<file path="src/rtl/uart_cmd.sv">
// Host-side UART command processor: parses 'W' AH AL D / 'R' AH AL byte commands,
// masters the internal memory port and returns one response byte per command.
// Optional inter-byte timeout ('!' response) enabled by defining UART_CMD_TIMEOUT_EN.
module uart_cmd #(
    parameter int unsigned ADDR_W      = 10,
    parameter int unsigned TIMEOUT_CYC = 270000
) (
    input  logic              clk_i,
    input  logic              rst_n_i,
    input  logic              rx_rdy_i,
    input  logic [7:0]        rx_dat_i,
    output logic              rd_o,
    input  logic              tx_bsy_i,
    output logic              wr_o,
    output logic [7:0]        tx_dat_o,
    output logic [ADDR_W-1:0] mem_addr_o,
    output logic [7:0]        mem_dat_o,
    output logic              mem_we_o,
    output logic              mem_re_o,
    input  logic [7:0]        mem_dat_i
);

    localparam int unsigned AH_W = ADDR_W - 8;
    localparam logic [7:0] OP_WR   = 8'h57;
    localparam logic [7:0] OP_RD   = 8'h52;
    localparam logic [7:0] RSP_OK  = 8'h4B;
    localparam logic [7:0] RSP_BAD = 8'h3F;

    if (ADDR_W < 9 || ADDR_W > 16 || TIMEOUT_CYC < 2 || TIMEOUT_CYC > 1048575) begin : g_param_chk
        $error("uart_cmd: parameter out of range");
    end

    typedef enum logic [2:0] {
        S_IDLE, S_GET_AH, S_GET_AL, S_GET_D, S_BUS_WR, S_BUS_RD, S_RD_WAIT, S_SEND
    } state_t;

    state_t            state_q, state_d;
    logic              run_q;
    logic              rd_q, wr_q;
    logic              op_wr_q, op_wr_d;
    logic [AH_W-1:0]   ah_q, ah_d;
    logic [7:0]        al_q, al_d;
    logic [7:0]        tx_d;
    logic [ADDR_W-1:0] addr_d;
    logic [7:0]        mdat_d;
    logic              we_d, re_d;
    logic              get_st_c;
    logic              accept_c;
    logic              send_c;

`ifdef UART_CMD_TIMEOUT_EN
    localparam int unsigned CNT_W = 20;
    localparam logic [CNT_W-1:0] CNT_LAST = CNT_W'(TIMEOUT_CYC - 2);
    logic [CNT_W-1:0] cnt_q, cnt_d;
`endif

    // Byte hand-shakes are same-cycle: rd_o acknowledges the byte being captured, wr_o the byte being sent.
    assign get_st_c = (state_q == S_GET_AH) || (state_q == S_GET_AL) || (state_q == S_GET_D);
    assign accept_c = run_q && rx_rdy_i && !rd_q && ((state_q == S_IDLE) || get_st_c);
    assign send_c   = run_q && (state_q == S_SEND) && !tx_bsy_i && !wr_q;
    assign rd_o     = accept_c;
    assign wr_o     = send_c;

    always_ff @(posedge clk_i or negedge rst_n_i) begin
        if (!rst_n_i) begin
            state_q    <= S_IDLE;
            run_q      <= 1'b0;
            rd_q       <= 1'b0;
            wr_q       <= 1'b0;
            op_wr_q    <= 1'b0;
            ah_q       <= '0;
            al_q       <= '0;
            tx_dat_o   <= '0;
            mem_addr_o <= '0;
            mem_dat_o  <= '0;
            mem_we_o   <= 1'b0;
            mem_re_o   <= 1'b0;
        end else begin
            state_q    <= state_d;
            run_q      <= 1'b1;
            rd_q       <= accept_c;
            wr_q       <= send_c;
            op_wr_q    <= op_wr_d;
            ah_q       <= ah_d;
            al_q       <= al_d;
            tx_dat_o   <= tx_d;
            mem_addr_o <= addr_d;
            mem_dat_o  <= mdat_d;
            mem_we_o   <= we_d;
            mem_re_o   <= re_d;
        end
    end

`ifdef UART_CMD_TIMEOUT_EN
    always_ff @(posedge clk_i or negedge rst_n_i) begin
        if (!rst_n_i) begin
            cnt_q <= '0;
        end else begin
            cnt_q <= cnt_d;
        end
    end
`endif

    // Next-state and register-load decode.
    always_comb begin
        state_d = state_q;
        op_wr_d = op_wr_q;
        ah_d    = ah_q;
        al_d    = al_q;
        tx_d    = tx_dat_o;
        addr_d  = mem_addr_o;
        mdat_d  = mem_dat_o;
        we_d    = 1'b0;
        re_d    = 1'b0;
`ifdef UART_CMD_TIMEOUT_EN
        cnt_d   = '0;
`endif
        case (state_q)
            S_IDLE: begin
                if (accept_c) begin
                    if (rx_dat_i == OP_WR || rx_dat_i == OP_RD) begin
                        op_wr_d = (rx_dat_i == OP_WR);
                        state_d = S_GET_AH;
                    end else begin
                        tx_d    = RSP_BAD;
                        state_d = S_SEND;
                    end
                end
            end
            S_GET_AH: begin
                if (accept_c) begin
                    ah_d    = rx_dat_i[AH_W-1:0];
                    state_d = S_GET_AL;
                end
            end
            S_GET_AL: begin
                if (accept_c) begin
                    al_d = rx_dat_i;
                    if (op_wr_q) begin
                        state_d = S_GET_D;
                    end else begin
                        addr_d  = {ah_q, rx_dat_i};
                        re_d    = 1'b1;
                        state_d = S_BUS_RD;
                    end
                end
            end
            S_GET_D: begin
                if (accept_c) begin
                    addr_d  = {ah_q, al_q};
                    mdat_d  = rx_dat_i;
                    we_d    = 1'b1;
                    state_d = S_BUS_WR;
                end
            end
            S_BUS_WR: begin
                tx_d    = RSP_OK;
                state_d = S_SEND;
            end
            S_BUS_RD: begin
                state_d = S_RD_WAIT;
            end
            S_RD_WAIT: begin
                tx_d    = mem_dat_i;
                state_d = S_SEND;
            end
            S_SEND: begin
                if (send_c) begin
                    state_d = S_IDLE;
                end
            end
            default: begin
                state_d = S_IDLE;
            end
        endcase
`ifdef UART_CMD_TIMEOUT_EN
        // Stalled partial command: drop it and answer '!' once the counter expires.
        if (get_st_c && !accept_c) begin
            if (cnt_q == CNT_LAST) begin
                tx_d    = 8'h21;
                state_d = S_SEND;
            end else begin
                cnt_d = cnt_q + CNT_W'(1);
            end
        end
`endif
    end

endmodule
</file>
<file path="config.mk">
export PLATFORM = asap7
export DESIGN_NAME = uart_cmd
export DESIGN_NICKNAME = d
export VERILOG_FILES = /design/src/rtl/uart_cmd.sv
export SDC_FILE = /design/constraint.sdc
export NUM_CORES = 1
export LEC_CHECK = 0
export BUFFER_PORTS_ARGS = -buffer_cell BUFx2_ASAP7_75t_R
export CELL_PAD_IN_SITES_DETAIL_PLACEMENT = 2
export CELL_PAD_IN_SITES_GLOBAL_PLACEMENT = 2
export CORE_MARGIN = 3
export CORE_UTILIZATION = 33
export CORNER = TC
export CTS_CLUSTER_DIAMETER = 5
export CTS_CLUSTER_SIZE = 20
export DETAILED_ROUTE_END_ITERATION = 7
export HOLD_SLACK_MARGIN = 6.0
export PLACE_DENSITY_LB_ADDON = 0.1
export SETUP_SLACK_MARGIN = 30.0
export SLEW_MARGIN = 15
export SYNTH_ARGS = -nofsm -noshare
export SYNTH_HDL_FRONTEND = slang
export SYNTH_SLANG_ARGS = --single-unit
</file>
<file path="constraint.sdc">
# times in ps, capacitances in fF
create_clock -name clk_i -period 223 [get_ports clk_i]
set_input_delay 22.3 -clock clk_i [delete_from_list [all_inputs] [get_ports clk_i]]
set_output_delay 22.3 -clock clk_i [all_outputs]
set_load 1 [all_outputs]
</file>
; ---- After elaboration in Yosys (flattened, before gate mapping)
; Cells that the tools add are included.
[totals]
regBits = 45
input_bits = 20
word_cells = 72
[classes]
eq_ne = 16
mux = 20
n_reduce_logical = 24
[op_table]
columns = cell, n
row1 = 10-bit 2-to-1 mux, 3
row2 = 8-bit case mux with 3 select lines, 1
row3 = 3-bit 2-to-1 mux, 7
row4 = 3-bit case mux with 7 select lines, 1
row5 = 10-bit case mux with 2 select lines, 1
row6 = "8-bit by 7-bit == test with 1-bit output, second input constant", 2
row7 = 8-bit 2-to-1 mux, 2
row8 = "2-bit != test, second input constant", 7
row9 = "3-bit == test, second input constant", 4
row10 = "3-bit by 2-bit == test with 1-bit output, second input constant", 2
row11 = 1-bit logical AND, 6
row12 = 2-bit AND reduction, 3
row13 = 3-bit AND reduction, 2
row14 = 1-bit 2-to-1 mux, 5
row15 = 5-bit AND reduction, 1
row16 = 1-bit logical OR, 4
row17 = 4-bit AND reduction, 1
row18 = "3-bit by 1-bit == test with 1-bit output, second input constant", 1
row19 = 1-bit logical NOT, 3
row20 = 3-bit logical NOT, 1
row21 = 3-bit nonzero test, 1
row22 = 2-bit nonzero test, 1
row23 = 2-bit OR reduction, 1

; ---- Longest topological paths before layout
; Gate-level depths: netlist of run 1.
[logic_depth]
ltp_word = 7
ltp_mapped = 7

; ---- Least setup slack after synthesis of run 1
; OpenSTA, ideal clock, no wires.
[synth_timing]
kind = flip-flop to flip-flop
from = reg state_q[2]
to = reg al_q[6]
setup_ps = 18.8
arrival_time_ps = 234.2
required_time_ps = 204.2
setup_slack_ps = -30.0
path_stages_with_launch = 7
n_path_buf = 2
period_less_slack_ps = 253.0
path_cell_list = DFFASRHQNx1 INVx2 OR5x1 BUFx2 BUFx3 NAND2x1 OA21x2
[synth_between]
elab_chain_cells = 6
word_cells_on_any_way = 9
[synth_rtl]
columns = element, line
row1 = start: declaration, 37  ; state_t state_q, state_d;
row2 = start signal: assignment, 79  ; state_q <= state_d;
row3 = 3-bit by 1-bit == test with 1-bit output / 3-bit by 2-bit == test with 1-bit output (equally long branches), "58, 118"
row4 = 1-bit logical OR (2 in a row), 58  ; assign get_st_c = (state_q == S_GET_AH) || (state_q == S_GET_AL) || (state_q == S_GET_D);
row5 = 1-bit logical OR, 59  ; assign accept_c = run_q && rx_rdy_i && !rd_q && ((state_q == S_IDLE) || get_st_c);
row6 = 1-bit logical AND, 59
row7 = 2-bit AND reduction (no line) (*), n/a
row8 = end signal: assignment, 85  ; al_q <= al_d;
row9 = end: declaration, 42  ; logic [7:0] al_q, al_d;
; Every way passes the cells marked *; elsewhere a longest branch is shown, timed or not.
; A chain may end at the register's enable or synchronous reset.

; ---- Final worst setup path of run 1
[layout_timing]
from = reg rd_q
to = out rd_o
[layout_between]
elab_chain_cells = 3
[layout_rtl]
columns = element, line
row1 = start: declaration, 39  ; logic rd_q, wr_q;
row2 = start signal: assignment, 81  ; rd_q <= accept_c;
row3 = 1-bit logical NOT, 59
row4 = 1-bit logical AND (2 in a row), 59
row5 = end: declaration, 12  ; output logic rd_o,
; Every way passes these cells.

==> run_results.csv, run 1 <==
group,metric,value,unit
floorplan,pin_count,50,
setup_path,worst_setup_path_startpoint,"rd_q",
finish,finalCoreUtilization,51.1,%
timing,fmax,3660,MHz
drt,dr.pass1.iters,3,
grt,grt_pass1_wl,1.55,mm
clock_network,clockBufferDepth,2,
placement,place.gp.congestion,0.544,
logic_synthesis,syn_area_per_cell,0.142,um2
floorplan,die-height,16.3,um
clock_network,cts.root.buffer_cell,"BUFx2_ASAP7_75t_R",
pwr,power_leakage,42.4,nW
floorplan,fp.dieArea,266,um2
drt,post-route-drc-count,0,
setup_path,kind_of_start_point_of_the_critical_path,"register",
timing,fin_setup_tns,-1170,ps
min_path,min-delay-start,"mem_dat_i[5]",
grt,grtUsageTotal,4.56,%
timing,layout_worst_path_cycle_share,123,%
finish,multi_input_area,15.5,um2
finish,n_antenna_cell,0,
floorplan,die_w,16.3,um
logic_synthesis,post_synth_main_area_contributors,"DFFASRHQNx1_ASAP7_75t_R 49%, OA21x2_ASAP7_75t_R 6.4%, NAND2x1_ASAP7_75t_R 6.3%",
logic_synthesis,postSynth.asyncResetShare,100,%
clock_network,clk_transition_reported_paths,44,ps
floorplan,core.rowCount,37,
timing,report.final.hold_viol_count,0,
finish,nNetsFinal,450,
setup_path,worstPathRequired,201,ps
logic_synthesis,synth.top_cells.by_count,"45 x DFFASRHQNx1_ASAP7_75t_R, 41 x INVx1_ASAP7_75t_R, 25 x NAND2x1_ASAP7_75t_R",
setup_path,cp_max_fo,4,
logic_synthesis,ys_seq_elements,45,
timing,slew_headroom,70.8,%
drt,via_count,2976,
logic_synthesis,netlist.top_cell.by_area,"DFFASRHQNx1_ASAP7_75t_R",
timing,clock_skew,6.26,ps
timing,setup_repair_after_global_routing_missed_its_margin,"yes",
run,drv.max_cap_violation_count,0,
finish,final_layout_size_suffix_gt1_share,49.0,%
clock_network,cts_tree,"done",
finish,seqCellArea,17.1,um2
setup_path,worst_setup_path_end_kind,"output pin",
grt,grt_pass1_vias,2873,
run_status,failing_checks,"setup timing",
drt,drt_iter0_markers,33,
logic_synthesis,syn_inst,247,
drt,post_drt_wl_per_cell,2.11,um
logic_synthesis,post_synth_instance_area,35.0,um2
timing,finalMaxSlewViolations,0,
floorplan,coreArea,102,um2
logic_synthesis,yosysMostFrequentCell,"DFFASRHQNx1_ASAP7_75t_R",
logic_synthesis,synth-main-ff-cell,"DFFASRHQNx1_ASAP7_75t_R",
floorplan,initial_core_util,34.1,%
pwr,powerDensity,25400,nW/um2
timing,setup_viol,44,
timing,final_period_minus_worst_setup_slack,273,ps
clock_network,clk-insertion-delay-late,58,ps
clock_network,htree_levels,2,
setup_path,worstReg2RegStart,"rd_q",
logic_synthesis,synth-seq-area-share,48.8,%
pwr,maximum_resistive_drop_on_vdd,6.81,mV
setup_path,crit_arrival,251,ps
setup_path,critPathKind,"register to output pin",
min_path,timing.hold.worst.class,"primary input to register",
drt,routed_wl,1.06,mm
finish,syn2layout_area_growth,49.7,%
pwr,totalPowerFinal,0.00133,W
timing,post-route-worst-setup-slack,-50.5,ps
drt,postRouteAntennaNets,0,
run_status,status,"finished, violations left",
grt,globalRoute.totalOverflow,0,
drt,vias_per_cell,5.89,
finish,layout.filler_cells,726,
placement,place_hpwl,744,um
logic_synthesis,yosys_warnings,1,
placement,port_buffers,49,
timing,worstMarginPinSlew,93.5,ps
clock_network,numCtsBuffers,5,
logic_synthesis,netlist-cell-type-count,33,
clock_network,clock_sinks,45,
grt,grt_start_max_net_pins,26,
logic_synthesis,yosysTopAreaCellShare,48.8,%
worst max-delay path, stage by stage (launching register included):
cell and delay [ps]:
DFFASRHQNx1_ASAP7_75t_R 72, NAND2x1_ASAP7_75t_R 28, BUFx3_ASAP7_75t_R 27, NOR2x2_ASAP7_75t_R 11, BUFx6f_ASAP7_75t_R 19, AND2x4_ASAP7_75t_R 18
BUFx6f_ASAP7_75t_R 16
final cells by class:
cell class,instances,share of cell area (%)
clock buffers,6,1.09
clock inverters,2,0.278
inverters,43,3.82
multi-input cells,142,29.6
flip-flops and latches,45,32.6
well taps,74,4.12
tie cells,46,3.84
repair buffers,146,24.6
repair inverters,1,0.111
logic make-up (layout without fill, tap and decap cells):
family,count (synthesis),count (layout),synth area share [%]
simple gates,77,77,21.1
xor+xnor,2,2,0.959
flops,45,45,48.8
compound gates,63,63,19.7
buf+inv,59,198,9.30
other cells,1,46,0.125
sequential cells by signal (all words and copies together) (netlist names):
register    cells
mem_addr_o     10
al_q            8
mem_dat_o       8
tx_dat_o        8
state_q         3
ah_q            2
mem_re_o        1
mem_we_o        1
op_wr_q         1
rd_q            1
run_q           1
wr_q            1
through the flow:
step,std cells,hold WS (ps),instance area [um2],setup WS (ps)
final,505,10.4,52.4,-50.5
after global routing,505,7.29,52.4,-61.2
after CTS,480,6.55,48.9,-53.9
after detailed placement,431,42.1,44.6,-10.5
after global placement,431,42.4,44.6,-8.67
after floorplan,292,1.14,37.4,-25.0
per-layer routing:
| metal | track usage (%) | vias up | wire [um] |
|---|---|---|---|
| M7 | 0 | - | 0 |
| M6 | 0 | 0 | 0 |
| M5 | 1.24 | 0 | 46 |
| M4 | 2.05 | 33 | 79 |
| M3 | 9.00 | 126 | 507 |
| M2 | 9.87 | 1674 | 430 |
| M1 | - | 1143 | - |
power breakdown:
part | internal [W] | switching [W]
combinational | 0.000419 | 0.000338
sequential | 0.000383 | 0.0000652
clock | 0.0000455 | 0.0000817
layout by cell type (no fill, tap or decap), types with 3 or more instances in the layout:
cell                      n
AND2x2_ASAP7_75t_R        4
AND2x4_ASAP7_75t_R        6
AND4x1_ASAP7_75t_R       10
AO21x1_ASAP7_75t_R       15
AOI21x1_ASAP7_75t_R      13
AOI22x1_ASAP7_75t_R       3
BUFx2_ASAP7_75t_R        73
BUFx3_ASAP7_75t_R        59
BUFx6f_ASAP7_75t_R       18
DFFASRHQNx1_ASAP7_75t_R  45
INVx1_ASAP7_75t_R        37
INVx2_ASAP7_75t_R         5
INVx3_ASAP7_75t_R         4
NAND2x1_ASAP7_75t_R      19
NAND2x2_ASAP7_75t_R       7
NOR2x2_ASAP7_75t_R        3
OA211x2_ASAP7_75t_R       4
OA21x2_ASAP7_75t_R       22
OR3x1_ASAP7_75t_R         3
OR4x1_ASAP7_75t_R        13
OR5x1_ASAP7_75t_R         4
TIEHIx1_ASAP7_75t_R      46
final timing paths:
kind                            endpoint  slack (ps)  cells after the start
max                                 rd_o         -50                      6
min                          tx_dat_o[5]          10                      5
max reg2reg                   state_q[1]         -46                      7
min reg2reg                mem_addr_o[8]          68                      2
max in group asynchronous    tx_dat_o[0]         157                      5
min in group asynchronous  mem_addr_o[5]          19                      5
repair_timing:
action	in CTS	in global routing
endpoints found under the setup margin	48	61
gates cloned	2	0
pin swaps	6	15
gates resized for setup	12	29
setup buffers	18	21
hold buffers	21	4
endpoints found under the hold margin	40	5
Note: power is estimated with default switching activity, not from simulation.
==> run 2, diff against run 1 <==
--- a/config.mk
+++ b/config.mk
@@ -14,6 +14,7 @@
 export CTS_CLUSTER_DIAMETER = 5
 export CTS_CLUSTER_SIZE = 20
 export DETAILED_ROUTE_END_ITERATION = 7
+export GPL_TIMING_DRIVEN = 0
 export HOLD_SLACK_MARGIN = 6.0
 export PLACE_DENSITY_LB_ADDON = 0.1
 export SETUP_SLACK_MARGIN = 30.0
==> run_results.csv, run 2 (same netlist as run 1, synthesis figures left out) <==
group,metric,value,unit
run_status,status,"finished, violations left",
run_status,failing_checks,"setup timing",
finish,nNetsFinal,464,
finish,finalInstanceArea,56.2,um2
setup_path,cp_max_fo,7,
setup_path,cpPeakStageDelay,77,ps
timing,layout_worst_path_cycle_share,116,%
drt,drt_iter0_markers,42,
clock_network,clk_transition_reported_paths,43,ps
drt,vias_per_cell,6.01,
clock_network,clk-insertion-delay-late,58,ps
timing,final_period_minus_worst_setup_slack,259,ps
placement,placed_standard_cell_area,43.1,um2
setup_path,worst_setup_path_end_kind,"register",
floorplan,core.rowCount,37,
pwr,part_of_the_total_power_dissipated_in_combinational_logic,61.3,%
setup_path,standard_cell_with_the_maximum_stage_delay_on_the_critical_path,"DFFASRHQNx1_ASAP7_75t_R",
finish,final_layout_size_suffix_gt1_share,51.9,%
pwr,p_switching,0.000533,W
drt,routed.top_layer,"M5",
pwr,clock_power_share,8.4,%
floorplan,die-height,16.3,um
timing,worstMarginPinSlew,207,ps
setup_path,critPathKind,"register to register",
timing,post-route-worst-setup-slack,-35.6,ps
floorplan,pin_count,50,
timing,slew_headroom,35.2,%
grt,globalRoute.totalOverflow,0,
placement,port_buffers,49,
drt,dr.pass1.iters,4,
drt,routed_wl,1.20,mm
finish,final_common_cell,"BUFx2_ASAP7_75t_R",
pwr,powerDensity,26500,nW/um2
placement,place_hpwl,712,um
floorplan,coreArea,102,um2
clock_network,cts_tree,"done",
drt,detailroute.wirelength.m4,99,um
clock_network,htree_levels,2,
pwr,power_leakage,50.8,nW
timing,hold_ws,9.15,ps
placement,place_inst,415,
drt,via_count,3118,
finish,multi_input_area,16.2,um2
finish,layout.cells.most_common_list,"65 x BUFx2_ASAP7_75t_R, 61 x BUFx3_ASAP7_75t_R, 46 x TIEHIx1_ASAP7_75t_R",
finish,seqCellArea,17.1,um2
grt,grtUsageTotal,5.01,%
timing,finalMaxSlewViolations,0,
min_path,timing.hold.worst.class,"primary input to register",
pwr,maximum_resistive_drop_on_vdd,7.37,mV
clock_network,numCtsBuffers,5,
run,drv.max_cap_violation_count,0,
setup_path,cp_common_cell,"BUFx6f_ASAP7_75t_R",
drt,post_drt_wl_per_cell,2.30,um
drt,postRouteAntennaNets,0,
placement,place.gp.congestion,0.526,
drt,m3WireLength,596,um
finish,n_antenna_cell,0,
finish,syn2layout_area_growth,60.7,%
clock_network,cts.root.buffer_cell,"BUFx2_ASAP7_75t_R",
floorplan,initial_core_util,34.1,%
finish,layout.filler_cells,697,
timing,setup_repair_after_global_routing_missed_its_margin,"yes",
finish,final_cell_count_no_fill,519,
grt,grt_pass1_wl,1.67,mm
timing,clock_skew,5.07,ps
timing,setup_viol,44,
floorplan,fp.dieArea,266,um2
pwr,internal_power,0.000954,W
floorplan,die_w,16.3,um
setup_path,crit_arrival,297,ps
clock_network,clockBufferDepth,2,
pwr,netSwitchingFraction,35.8,%
grt,grt_pass1_vias,2962,
timing,fmax,3870,MHz
grt,grt_start_max_net_pins,46,
pwr,relative_contribution_of_sequential_cells_to_total_power,30.2,%
setup_path,cp_cell_sequence,"NAND2x2 -> OR5x1 -> BUFx6f -> INVx5 -> BUFx6f -> OR3x1 -> OAI22x1",
drt,post-route-drc-count,0,
setup_path,worstPathRequired,262,ps
timing,report.final.hold_viol_count,0,
setup_path,kind_of_start_point_of_the_critical_path,"register",
drt,routedLengthm2,446,um
finish,top_register,"mem_addr_o",
finish,largest_register_ffs,10,
clock_network,clock_sinks,45,
## run 2: power by group through the flow
stage | combinational (W) | clock (W) | sequential, W
after floorplan | 0.000418 | 0 | 0.000456
after global placement | 0.000560 | 0 | 0.000465
after detailed placement | 0.000568 | 0 | 0.000468
after CTS | 0.000760 | 0.000128 | 0.000451
after global routing | 0.000962 | 0.000134 | 0.000455
final | 0.000912 | 0.000126 | 0.000450
## run 2: path summary, 6_finish.rpt
check,from,end,slack (ps),depth (start not counted)
worst min-delay path,mem_dat_i[5],tx_dat_o[5],9,5
max in group asynchronous,rst_n_i,wr_q,164,2
worst max-delay path,rd_q,state_q[1],-36,7
min in group asynchronous,rst_n_i,mem_addr_o[9],12,2
worst min register to register,mem_addr_o[8],mem_addr_o[8],68,2
worst max register to register,rd_q,state_q[1],-36,7
## run 2: what timing repair did
action / 4_1_cts / 5_1_grt
pin swaps: 12 / 27
setup buffers: 38 / 31
setup endpoints to repair: 54 / 66
cloned: 2 / 1
gates resized for setup: 52 / 43
endpoints found under the hold margin: 67 / 1
hold buffers: 23 / 1
## run 2: stage by stage
| step | utilization, % | total power, W | worst slack (ps) | setup TNS (ps) |
|---|---|---|---|---|
| after floorplan | - | 0.000874 | -25.0 | -347 |
| after global placement | 42.1 | 0.00103 | -53.3 | -1335 |
| after detailed placement | 42.1 | 0.00104 | -52.7 | -1341 |
| after CTS | 50.4 | 0.00134 | -38.3 | -998 |
| after global routing | 54.9 | 0.00155 | -41.4 | -1410 |
| final | 54.9 | 0.00149 | -35.6 | -1191 |
## run 2: final cells by class
type,count,share of cell area (%)
inverters,43,3.73
clock inverters,2,0.285
tie cells,46,3.58
well taps,74,3.84
clock buffers,6,0.960
flip-flops and latches,45,30.3
repair buffers,144,23.7
plain buffers,16,4.82
multi-input cells,143,28.8
## run 2: layer usage
layer	vias to the layer above	track usage, %
M7	-	0
M6	0	0
M5	0	1.83
M4	35	2.22
M3	150	10.2
M2	1762	10.1
M1	1171	-
## run 2: worst max-delay path: cells and delay by family, from the launching register on
family | cells | cell delay, ps
compound gates | 1 | 14
buf+inv | 3 | 49
flops | 1 | 77
simple gates | 3 | 96
==> run 3, diff against run 2 <==
--- a/config.mk
+++ b/config.mk
@@ -17,6 +17,7 @@
 export GPL_TIMING_DRIVEN = 0
 export HOLD_SLACK_MARGIN = 6.0
 export PLACE_DENSITY_LB_ADDON = 0.1
+export REMOVE_ABC_BUFFERS = 1
 export SETUP_SLACK_MARGIN = 30.0
 export SLEW_MARGIN = 15
 export SYNTH_ARGS = -nofsm -noshare
==> run_results.csv, run 3 (same netlist as run 1, synthesis figures left out) <==
group,metric,value,unit
timing,report.final.hold_viol_count,0,
finish,nNetsFinal,449,
drt,drt_iter0_markers,54,
clock_network,clk_transition_reported_paths,47,ps
setup_path,critPathKind,"register to register",
clock_network,clockBufferDepth,2,
grt,grt_pass1_wl,1.75,mm
placement,place.gp.congestion,0.507,
setup_path,worst_setup_path_end_kind,"register",
timing,clock_skew,7.30,ps
grt,grt_start_max_net_pins,46,
placement,place_hpwl,644,um
timing,post-route-worst-setup-slack,-43.6,ps
timing,fmax,3750,MHz
clock_network,clock_sinks,45,
finish,final_common_cell,"BUFx2_ASAP7_75t_R",
timing,finalMaxSlewViolations,0,
clock_network,cts_tree,"done",
run,drv.max_cap_violation_count,0,
drt,routed_wl,1.27,mm
placement,port_buffers,49,
placement,placement.setup.worst_slack,-203,ps
pwr,clock_power_share,8.5,%
finish,final_layout_size_suffix_gt1_share,49.3,%
floorplan,core.rowCount,37,
pwr,maximum_resistive_drop_on_vdd,7.61,mV
drt,dr.pass1.iters,4,
grt,grt_pass1_vias,2964,
pwr,part_of_the_total_power_dissipated_in_combinational_logic,61.0,%
timing,setup_viol,43,
floorplan,die-height,16.3,um
placement,place_inst,399,
floorplan,coreArea,102,um2
drt,post-route-drc-count,0,
placement,placed_standard_cell_area,41.3,um2
timing,hold_ws,9.79,ps
drt,post_drt_wl_per_cell,2.51,um
pwr,powerDensity,27100,nW/um2
finish,syn2layout_area_growth,54.7,%
floorplan,die_w,16.3,um
grt,globalRoute.totalOverflow,0,
setup_path,cp_max_fo,8,
finish,layout.cells.most_common_list,"71 x BUFx2_ASAP7_75t_R, 47 x BUFx3_ASAP7_75t_R, 46 x TIEHIx1_ASAP7_75t_R",
finish,n_antenna_cell,0,
setup_path,crit_arrival,307,ps
timing,layout_worst_path_cycle_share,120,%
pwr,totalPowerFinal,0.00146,W
drt,via_count,3160,
floorplan,initial_core_util,34.1,%
clock_network,numCtsBuffers,5,
floorplan,pin_count,50,
clock_network,cts.root.buffer_cell,"BUFx2_ASAP7_75t_R",
timing,worstMarginPinSlew,222,ps
timing,slew_headroom,30.7,%
drt,vias_per_cell,6.27,
pwr,power_leakage,45.8,nW
setup_path,worstPathRequired,263,ps
pwr,netSwitchingFraction,36.6,%
pwr,internal_power,0.000929,W
run_status,status,"finished, violations left",
run_status,failing_checks,"setup timing",
setup_path,kind_of_start_point_of_the_critical_path,"register",
finish,finalInstanceArea,54.1,um2
finish,largest_register_ffs,10,
drt,postRouteAntennaNets,0,
clock_network,clk-insertion-delay-late,58,ps
pwr,relative_contribution_of_sequential_cells_to_total_power,30.5,%
finish,final_cell_count_no_fill,504,
clock_network,htree_levels,2,
floorplan,fp.dieArea,266,um2
timing,final_period_minus_worst_setup_slack,267,ps
grt,grtUsageTotal,5.25,%
min_path,timing.hold.worst.class,"primary input to register",
timing,setup_repair_after_global_routing_missed_its_margin,"yes",
pwr,p_switching,0.000536,W
finish,top_register,"mem_addr_o",
==> run 3: worst paths after layout <==
path | startpoint | endpoint | slack, ps | depth (start not counted)
setup / recovery | state_q[0] | al_q[1] | -44 | 7
hold / removal | mem_dat_i[5] | tx_dat_o[5] | 10 | 5
setup reg to reg | state_q[0] | al_q[1] | -44 | 7
hold reg to reg | mem_addr_o[5] | mem_addr_o[5] | 55 | 1
max in group asynchronous | rst_n_i | state_q[0] | 157 | 2
min in group asynchronous | rst_n_i | mem_addr_o[7] | 10 | 2
==> run 3: per-layer routing <==
| layer | up-vias | wire length (um) | part of all wire (%) | global-route usage [%] |
|---|---|---|---|---|
| M7 | - | 0 | 0 | 0 |
| M6 | 0 | 0 | 0 | 0 |
| M5 | 0 | 60 | 4.7 | 1.54 |
| M4 | 33 | 123 | 9.7 | 2.55 |
| M3 | 196 | 615 | 49 | 10.7 |
| M2 | 1786 | 466 | 37 | 10.7 |
| M1 | 1145 | - | - | - |
==> run 3: what timing repair did <==
item | in CTS | in global routing
hold buffers | 20 | 1
setup buffers | 49 | 22
gates cloned | 5 | 0
hold endpoints to repair | 37 | 2
pin swaps | 35 | 19
gates resized for setup | 63 | 21
setup endpoints to repair | 49 | 59
==> run 3: power by group through the flow <==
stage	clock network, W	logic [W]	registers (W)
3_3_place_gp	0	0.000479	0.000509
5_1_grt	0.000132	0.000934	0.000453
3_5_place_dp	0	0.000484	0.000514
6_report	0.000124	0.000894	0.000446
4_1_cts	0.000124	0.000783	0.000448
2_1_floorplan	0	0.000347	0.000488
==> run 3: area by class of cell <==
| class | instances | area, um2 |
|---|---|---|
| repair buffers | 143 | 13.8 |
| well taps | 74 | 2.16 |
| fillers | 698 | 48.4 |
| flip-flops and latches | 45 | 17.1 |
| repair inverters | 1 | 0.0729 |
| clock buffers | 7 | 0.612 |
| inverters | 43 | 2.16 |
| tie cells | 46 | 2.01 |
| clock inverters | 1 | 0.0729 |
| multi-input cells | 144 | 16.2 |
==> run 3: critical path, stage by stage, from the launching register on <==
cell	delay, ps
DFFASRHQNx1_ASAP7_75t_R	75
BUFx3_ASAP7_75t_R	28
BUFx6f_ASAP7_75t_R	18
INVx5_ASAP7_75t_R	6
OR5x2_ASAP7_75t_R	57
BUFx6f_ASAP7_75t_R	28
NAND2x1_ASAP7_75t_R	13
OA21x2_ASAP7_75t_R	23
==> run 3: stage by stage <==
stage,util (%),TNS [ps]
after global placement,40.3,-7077
after detailed placement,40.3,-7117
after CTS,50.1,-875
final,52.8,-1211
after global routing,52.8,-1453
after floorplan,-,-4277
